$ cat src/rtl/mem_req_arbiter.sv
// rtl/mem_req_arbiter.sv - serialises core fetch and data requests onto one backing memory
module mem_req_arbiter #(
  parameter int ADDR_W  = 14,
  parameter bit D_FIRST = 1'b1
) (
  input  logic              clk,
  input  logic              reset,
  input  logic [31:0]       icache_addr,
  input  logic              icache_re,
  output logic [31:0]       icache_dout,
  input  logic [31:0]       dcache_addr,
  input  logic              dcache_re,
  input  logic [3:0]        dcache_we,
  input  logic [31:0]       dcache_din,
  output logic [31:0]       dcache_dout,
  output logic              stall,
  output logic              mem_req_valid,
  input  logic              mem_req_ready,
  output logic              mem_req_rw,
  output logic [ADDR_W-1:0] mem_req_addr,
  output logic [31:0]       mem_req_data,
  output logic [3:0]        mem_req_mask,
  input  logic              mem_resp_valid,
  input  logic [31:0]       mem_resp_data
);

  typedef enum logic [2:0] {
    IDLE   = 3'd0,
    D_REQ  = 3'd1,
    D_WAIT = 3'd2,
    I_REQ  = 3'd3,
    I_WAIT = 3'd4,
    DONE   = 3'd5
  } state_t;

  state_t            state_q, state_d;
  logic [ADDR_W-1:0] d_addr_q, d_addr_d;
  logic [ADDR_W-1:0] i_addr_q, i_addr_d;
  logic [31:0]       d_din_q, d_din_d;
  logic [3:0]        d_we_q, d_we_d;
  logic              d_pend_q, d_pend_d;
  logic              i_pend_q, i_pend_d;
  logic [31:0]       i_dout_q, i_dout_d;
  logic [31:0]       d_dout_q, d_dout_d;
  logic              d_new;

  // Only the word-address bits reach memory; the byte offset and high bits are dropped.
  logic unused_addr_bits;
  assign unused_addr_bits = ^{icache_addr[31:ADDR_W+2], icache_addr[1:0],
                              dcache_addr[31:ADDR_W+2], dcache_addr[1:0]};

  assign d_new       = dcache_re | (|dcache_we);
  assign icache_dout = i_dout_q;
  assign dcache_dout = d_dout_q;

  // State and latched request registers; reset drops any in-flight work.
  always_ff @(posedge clk) begin
    if (reset) begin
      state_q  <= IDLE;
      d_addr_q <= '0;
      i_addr_q <= '0;
      d_din_q  <= '0;
      d_we_q   <= '0;
      d_pend_q <= 1'b0;
      i_pend_q <= 1'b0;
      i_dout_q <= '0;
      d_dout_q <= '0;
    end else begin
      state_q  <= state_d;
      d_addr_q <= d_addr_d;
      i_addr_q <= i_addr_d;
      d_din_q  <= d_din_d;
      d_we_q   <= d_we_d;
      d_pend_q <= d_pend_d;
      i_pend_q <= i_pend_d;
      i_dout_q <= i_dout_d;
      d_dout_q <= d_dout_d;
    end
  end

  // Next-state logic and memory/stall outputs; one request in flight at a time.
  always_comb begin
    state_d       = state_q;
    d_addr_d      = d_addr_q;
    i_addr_d      = i_addr_q;
    d_din_d       = d_din_q;
    d_we_d        = d_we_q;
    d_pend_d      = d_pend_q;
    i_pend_d      = i_pend_q;
    i_dout_d      = i_dout_q;
    d_dout_d      = d_dout_q;
    stall         = 1'b1;
    mem_req_valid = 1'b0;
    mem_req_rw    = 1'b0;
    mem_req_addr  = d_addr_q;
    mem_req_data  = d_din_q;
    mem_req_mask  = d_we_q;

    case (state_q)
      IDLE: begin
        if (!d_new && !icache_re) begin
          stall = 1'b0;
        end else begin
          d_addr_d = dcache_addr[ADDR_W+1:2];
          i_addr_d = icache_addr[ADDR_W+1:2];
          d_din_d  = dcache_din;
          d_we_d   = dcache_we;
          d_pend_d = d_new;
          i_pend_d = icache_re;
          state_d  = (d_new && (D_FIRST || !icache_re)) ? D_REQ : I_REQ;
        end
      end
      D_REQ: begin
        mem_req_valid = 1'b1;
        mem_req_rw    = |d_we_q;
        if (mem_req_ready) begin
          d_pend_d = 1'b0;
          if (|d_we_q) begin
            state_d = i_pend_q ? I_REQ : DONE;
          end else begin
            state_d = D_WAIT;
          end
        end
      end
      D_WAIT: begin
        if (mem_resp_valid) begin
          d_dout_d = mem_resp_data;
          state_d  = i_pend_q ? I_REQ : DONE;
        end
      end
      I_REQ: begin
        mem_req_valid = 1'b1;
        mem_req_addr  = i_addr_q;
        mem_req_data  = '0;
        mem_req_mask  = '0;
        if (mem_req_ready) begin
          i_pend_d = 1'b0;
          state_d  = I_WAIT;
        end
      end
      I_WAIT: begin
        if (mem_resp_valid) begin
          i_dout_d = mem_resp_data;
          state_d  = d_pend_q ? D_REQ : DONE;
        end
      end
      DONE: begin
        stall   = 1'b0;
        state_d = IDLE;
      end
      default: begin
        stall   = 1'b0;
        state_d = IDLE;
      end
    endcase
  end

endmodule

$ cat config.mk
export PLATFORM = ihp-sg13g2
export DESIGN_NAME = mem_req_arbiter
export DESIGN_NICKNAME = d
export VERILOG_FILES = /design/src/rtl/mem_req_arbiter.sv
export SDC_FILE = /design/constraint.sdc
export NUM_CORES = 1
export LEC_CHECK = 0
export ABC_AREA = 0
export BUFFER_PORTS_ARGS = -buffer_cell sg13g2_buf_2
export CAP_MARGIN = 15
export CORE_UTILIZATION = 45
export CTS_CLUSTER_SIZE = 5
export DETAILED_ROUTE_END_ITERATION = 8
export GPL_TIMING_DRIVEN = 0
export PLACE_DENSITY = 0.82
export SLEW_MARGIN = 0
export SYNTH_ARGS = -nofsm -noshare
export SYNTH_HDL_FRONTEND = slang
export SYNTH_SLANG_ARGS = --single-unit
export TNS_END_PERCENT = 30
$ cat constraint.sdc
create_clock -name clk -period 3 [get_ports clk]
set_clock_uncertainty 0.15 [all_clocks]
set_input_delay 0.15 -clock clk [delete_from_list [all_inputs] [get_ports clk]]
set_output_delay 0.15 -clock clk [all_outputs]
set_load 0.02 [all_outputs]
## After elaboration in Yosys (flattened, before gate mapping)

Index checks and enable logic that the tools add are counted.

- Add/sub/neg operators: 0
- $lt $le $gt $ge: 0
- Eq/ne operators: 9
- Multiplexer cells: 22
- Bitwise operators: 2
- Div/mod/pow operators: 0
- Reduce and logical (&&, ||, !) cells: 16
- Multipliers: 0
- Shift-type cells: 0

Operators with widths:

| kind | count |
|---|---|
| $mux 32 | 1 |
| $mux 3 | 8 |
| $pmux 3 s5 | 1 |
| $mux 14 | 1 |
| $reduce_or 4->1 | 3 |
| $ne 2x2->1 const B | 5 |
| $eq 3x2->1 const B | 2 |
| $mux 1 | 6 |
| $pmux 1 s2 | 3 |
| $reduce_and 2->1 | 3 |
| $reduce_and 3->1 | 2 |
| $reduce_and 5->1 | 1 |
| $mux 4 | 1 |
| $reduce_bool 2->1 | 2 |
| $eq 3x1->1 const B | 1 |
| $eq 3x3->1 const B | 1 |
| $logic_not 3->1 | 1 |
| $logic_not 1->1 | 2 |
| $mux 2 | 1 |
| $reduce_or 2->1 | 1 |
| $logic_and 1x1->1 | 1 |
| $not 1->1 | 1 |
| $or 1x1->1 | 1 |

- Register bits after elaboration: 133
- Logic and storage cells: 58
- RAM bits: 0
- Latch bits: 0
- Memories kept: 0
- ROM bits: 0

## Logic depth before layout (Yosys ltp)

Gate-level depths: netlist of the first run.

- Word-level depth: 6
- Mapped depth: 8

## Worst setup path after synthesis of the first run

No wires, ideal clock.

- Kind: flip-flop to output port
- Start point: register state_q[2]
- End point: output mem_req_addr[0]
- Stages on the path, launching flop included: 7
- Path slack: 1,799 ps
- Arrival: 901 ps
- Path buffers: 3
- Cell sequence: dfrbpq_1 > buf_2 > nor2b_2 > nand2_1 > buf_2 > buf_4 > mux2_1

- Word-level cells in the longest chain between the ends: 2

RTL lines:

| item | RTL line | source |
|---|---|---|
| from (decl) | 36 | `state_t state_q, state_d;` |
| from (signal assigned) | 69 | `state_q <= state_d;` |
| $eq 3x2->1 | 99 | `case (state_q)` |
| $mux 14 | 99 |  |
| to (decl) | 20 | `output logic [ADDR_W-1:0] mem_req_addr,` |

No other way between the ends.

## Final worst setup path of the first run

- Start point: register state_q[2]
- End point: output mem_req_addr[3]

The elaborated chain is that of the path after synthesis.

==> reports/results.txt, run 1 <==
Max rail drop VDD: 6.87 mV
I/O Buffers: 217
Root buf cell: buf_8
CTS Buffer Depth: 3
Wire length on Metal4: 1.63 mm
Post-layout minimum cycle time: 2.13 ns
Tap Count: 0
Post-CTS sizing: 0
CP max stage cell: buf_1
Commonest non-fill, non-tap cell in the layout: buf_2
Hold Crit Class: in2reg
Crit path max-delay family: buffers and inverters
Worst-margin pin slew: 0.411 ns
Total CTS buffers: 49
Die boundary height: 198 µm
Post-Syn Area: 0.0120 mm²
Xor/xnor share of the synthesized area: 0%
Main area contributors after synthesis: dfrbpq_1 (54%), nand2_1 (13%), a21oi_1 (6.9%)
Critical path peak fanout: 8
CP Launch Type: flop
Nature of the critical path endpoint: primary output
Worst path arrival time: 1.83 ns
1st-iter DRT viols: 436
Final Hold Fails: 0
WP data required: 2.70 ns
TNS Setup: 0 ns
Drt total wl: 34.3 mm
Worst path max stage delay: 0.23 ns
Fin. max-slew vios: 0
Die W: 198 µm
Initial Util: 46.4%
Post-Place Cells: 1,083
Pre-CTS WS: 0.956 ns
GRT Util Overall: 11.7%
Status: finished with violations
Nets: 1,376
# DRC: 0
Routed vias: 6,797
Synth Register Bits: 133
Compound-Gate Fraction of Synth Area: 12.6%
GR Overflow Total: 0
Clock sink count: 133
Final RePlAce weighted congestion: 0.587
Synth top area share: 54.4%
Post-Syn Instances: 685
Syn avg cell area: 17.5 µm²
# hold bufs at CTS: 104
Initial antenna violation count: 0
Final period utilization: 71.0%
Share of layout cells above drive strength 1: 31.5%
Dpl hpwl: 22.9 mm
LEAKAGE: 637 nW
Setup bufs post-CTS: 0
H-tree level count: 5
Post-synthesis sequential area ratio: 54.4%
Routed Antenna Nets: 0
Failing checks: fanout limit
Max-fanout violation count: 1
Largest net degree at the start of global routing: 17
Largest family of logic cells by synthesized area: simple AND/OR/NAND/NOR gates
Finished Layout Cells: 1,241
Mux share of post-synthesis cell area: 2.42%
Skew-Pair Late Insertion Delay: 0.37 ns
Post-synth top area cell: dfrbpq_1
Max_cap viols: 0
WL Metal2: 18.0 mm
PD cells: 400 mW/mm²
Initial DRT Pass Iterations: 5
Unrepaired setup endpoints after global routing: false
Fin worst setup slack: 0.870 ns
Yosys warns: 1
CTS tree: done
First-pass GRT wire length: 51.9 mm
Site Rows: 42
Commonest non-fill, non-tap cells in the layout: buf_2 (228), nand2_1 (220), dfrbpq_1 (133), tiehi (133), dlygate4sd3_1 (104)
Vias in the first global route: 7,006
DR WL/cell: 27.6 µm
Cell Chain, Critical Path: buf_2, buf_1, nor2b_2, nand2_1, buf_2, buf_4, buf_1, mux2_1, buf_2
DR WL Metal3: 14.6 mm
Clock slew at reported path FFs: 0.03 ns
Setup violations, final: 0
Max Clk Rate: 470 MHz
Core ar.: 0.0258 mm²
Drt via density: 5.48
Relative max-transition margin: 83.6%
Crit path kind: reg2out
Yosys cell types: 33
Area Overhead vs Synth: 54.4%
Worst Path Buf+Inv: 6
Simple-gate share of the synthesized area: 23.3%
Io pins: 255
Die ar.: 0.0393 mm²
Diode count: 0
Crit path top cell by count: buf_2
[worst paths after layout]
kind	from	endpoint	slack [ns]	cells past startpoint
worst max-delay path	state_q[2]$_SDFFE_PP0P_	mem_req_addr[3]	0.87	9
worst min-delay path	reset	d_pend_q$_SDFFE_PP0P_	0.09	4
worst max register to register	state_q[1]$_SDFFE_PP0P_	d_addr_q[5]$_SDFFE_PP0P_	1.16	10
worst min register to register	dcache_dout[9]$_SDFFE_PP0P_	dcache_dout[9]$_SDFFE_PP0P_	0.14	2
[report_power, final]
group	total (mW)	switching [mW]	internal [mW]
registers	3.02	0.144	2.87
clock network	2.26	0.676	1.58
logic	2.12	1.13	0.992
[state kept, by name, indices dropped and copies added, names as in the netlist]
signal,flops
d_we_q,4
d_pend_q,1
d_din_q,32
icache_dout,32
state_q,3
dcache_dout,32
i_addr_q,14
i_pend_q,1
d_addr_q,14
[metal layers]
metal,track usage (%),part of all wire (%),vias up
Metal4,0.395,4.7,4
Metal5,0,0.17,-
Metal2,30.3,53,3206
Metal3,17.6,42,256
Metal1,-,-,3331
[final cells by class]
cell class | count | area (µm²)
Fill cell | 1089 | 7340
Multi-Input combinational cell | 492 | 4590
Tie cell | 133 | 965
Clock buffer | 49 | 1500
Buffer | 55 | 842
Sequential cell | 133 | 6520
Inverter | 4 | 23.6
Timing Repair Buffer | 370 | 4020
Clock inverter | 5 | 27.2
[worst reg2reg max path, stage delays in order (launching register included)]
cell and delay (ns):
dfrbpq_1 0.17, buf_4 0.10, nor3_2 0.06, o21ai_1 0.06, buf_4 0.14, buf_16 0.08
buf_1 0.33, buf_16 0.17, buf_1 0.26, nand2_2 0.11, a21oi_2 0.09
[synth_stat cells (all sizes together)]
library cell,n
or2,2
or4,3
buf,55
nor2,4
and2,37
a221oi,2
dfrbpq,133
nand3,10
and3,3
nand2b,2
nand4,1
mux2,16
a22oi,3
inv,4
nand2,260
o21ai,4
a21oi,131
tiehi,1
nor3,4
or3,1
nor4,3
nor2b,6
[stage by stage]
stage	area [µm²]	hold slack, ns	utilization, %	total power, mW
5_1_grt	18500	0.103	71.6	7.68
3_3_place_gp	14900	0.135	57.7	4.84
6_report	18500	0.0859	71.6	7.40
2_1_floorplan	12900	0.103	-	4.33
4_1_cts	18500	0.0549	71.6	7.34
3_5_place_dp	15300	0.138	59.1	4.98
[cells by family (layout without fill, tap and decap cells)]
family / after synthesis / after routing
other: 1 / 133
AND/OR/NAND/NOR: 336 / 336
flip-flops: 133 / 133
AO/OA/AOI/OAI: 140 / 140
multiplexers: 16 / 16
buffers and inverters: 59 / 483
Note: power is estimated with default switching activity, not from simulation.
==> run 2, diff against run 1 <==
==> constraint.sdc (replaced) <==
create_clock -name clk -period 2.2 [get_ports clk]
set_clock_uncertainty 0.15 [all_clocks]
set_input_delay 0.11 -clock clk [delete_from_list [all_inputs] [get_ports clk]]
set_output_delay 0.11 -clock clk [all_outputs]
set_load 0.02 [all_outputs]
==> run 2 against run 1 <==
The run still ends with fanout limit unresolved. First-iteration DRC count increased by 2.1%. Register-to-register slack got worse by 0.82 ns. Non-clock buffer count increased by 1. Total power increased by 37%.
==> reports/results.txt, run 2 (synthesis gave the netlist of run 1 again) <==
Initial DRT Pass Iterations: 5
Dpl hpwl: 22.9 mm
Clock slew at reported path FFs: 0.03 ns
Final Hold Fails: 0
Cell Chain, Critical Path: buf_2, buf_1, nor2b_2, nand2_1, buf_2, buf_4, buf_1, mux2_1, buf_2
I/O Buffers: 217
Fin. max-slew vios: 0
Routed Antenna Nets: 0
Worst path max stage delay: 0.23 ns
PD cells: 546 mW/mm²
Final RePlAce weighted congestion: 0.587
Tot Pwr: 10.1 mW
Hold Crit Class: in2reg
Worst setup path startpoint: state_q[2]$_SDFFE_PP0P_
# DRC: 0
CP Launch Type: flop
Failing checks: fanout limit
Crit path top cell by count: buf_2
Largest net degree at the start of global routing: 17
Root buf cell: buf_8
Relative max-transition margin: 83.7%
Unrepaired setup endpoints after global routing: false
Initial Util: 46.4%
Die W: 198 µm
Diode count: 0
Core ar.: 0.0258 mm²
Fin worst setup slack: 0.140 ns
Crit path kind: reg2out
Commonest non-fill, non-tap cells in the layout: buf_2 (229), nand2_1 (220), dfrbpq_1 (133), tiehi (133), dlygate4sd3_1 (105)
Io pins: 255
Status: finished with violations
Final core occ: 71.6%
GR Overflow Total: 0
Site Rows: 42
Final period utilization: 93.6%
1st-iter DRT viols: 445
Die ar.: 0.0393 mm²
Clock sink count: 133
Post-layout minimum cycle time: 2.06 ns
Tap Count: 0
Die boundary height: 198 µm
Max rail drop VDD: 9.34 mV
CTS tree: done
Critical path peak fanout: 8
Setup violations, final: 0
LEAKAGE: 636 nW
WP data required: 1.94 ns
Worst path arrival time: 1.80 ns
Fill count: 1,088
Vias in the first global route: 7,009
RR Startpoint: state_q[1]$_SDFFE_PP0P_
Drt total wl: 34.3 mm
Share of layout cells above drive strength 1: 31.6%
Total CTS buffers: 49
Max-fanout violation count: 1
Worst-margin pin slew: 0.408 ns
Pre-CTS WS: 0.196 ns
Commonest non-fill, non-tap cell in the layout: buf_2
Max Clk Rate: 485 MHz
H-tree level count: 5
Routed vias: 6,791
Max_cap viols: 0
Drt via density: 5.47
First-pass GRT wire length: 51.9 mm
Skew-Pair Late Insertion Delay: 0.37 ns
DR WL/cell: 27.6 µm
GRT Util Overall: 11.7%
TNS Setup: 0 ns
Hold path startpoint: reset
Nature of the critical path endpoint: primary output
Area Overhead vs Synth: 54.5%
Nets: 1,377
Initial antenna violation count: 0
CTS Buffer Depth: 3
CP max stage cell: mux2_1
==> run 2: changes by cell type in the layout (fill, tap and decap cells not counted), sizes merged <==
cell	change
dlygate4sd3	+1
==> run 2: area by class of cell <==
class                      count  area (µm²)  area share [%]
clock inverter                 5        27.2           0.147
tie                          133         965            5.22
sequential                   133        6520            35.2
buffer                        55         842            4.55
inverter                       4        23.6           0.127
clock buffer                  49        1500            8.13
timing repair buffer         371        4040            21.8
multi-input combinational    492        4590            24.8
==> run 2: metrics by stage <==
| step | area [µm²] | hold WS, ns | instances |
|---|---|---|---|
| after floorplan | 12900 | 0.0628 | 817 |
| after global placement | 14900 | 0.131 | 1034 |
| after detailed placement | 15300 | 0.134 | 1083 |
| after CTS | 18500 | 0.0149 | 1242 |
| after global routing | 18500 | 0.0634 | 1242 |
| final | 18500 | 0.0434 | 1242 |
==> run 2: what timing repair did <==
action                     in CTS  in global routing
hold endpoints to repair      133                  0
setup buffers                   0                  0
hold buffers                  105                  0
gates resized for setup         0                  1
setup endpoints to repair       0                  8
==> run 2: power breakdown <==
part	total [mW]	internal (mW)	switching [mW]
sequential	4.12	3.92	0.197
combinational	2.91	1.36	1.55
clock	3.08	2.16	0.922
==> run 2: metal layers <==
layer	GRT usage [%]	vias up	wire length, µm
Metal1	-	3330	-
Metal3	17.6	267	14600
Metal2	30.4	3190	18100
Metal4	0.395	4	1600
Metal5	0	-	53
==> run 2: final timing paths <==
kind                                                    end  slack [ns]  cells past startpoint
worst max-delay path                        mem_req_addr[6]        0.14                      9
worst min-delay path                  d_pend_q$_SDFFE_PP0P_        0.04                      4
worst max register to register      state_q[2]$_SDFFE_PP0P_        0.34                      8
worst min register to register  dcache_dout[9]$_SDFFE_PP0P_        0.14                      2
==> run 2: worst max-delay path: cells and delay by family (launching register included) <==
kind	cells	cell delay, ns
multiplexers	1	0.23
buffers and inverters	6	0.83
flip-flops	1	0.22
AND/OR/NAND/NOR	2	0.16
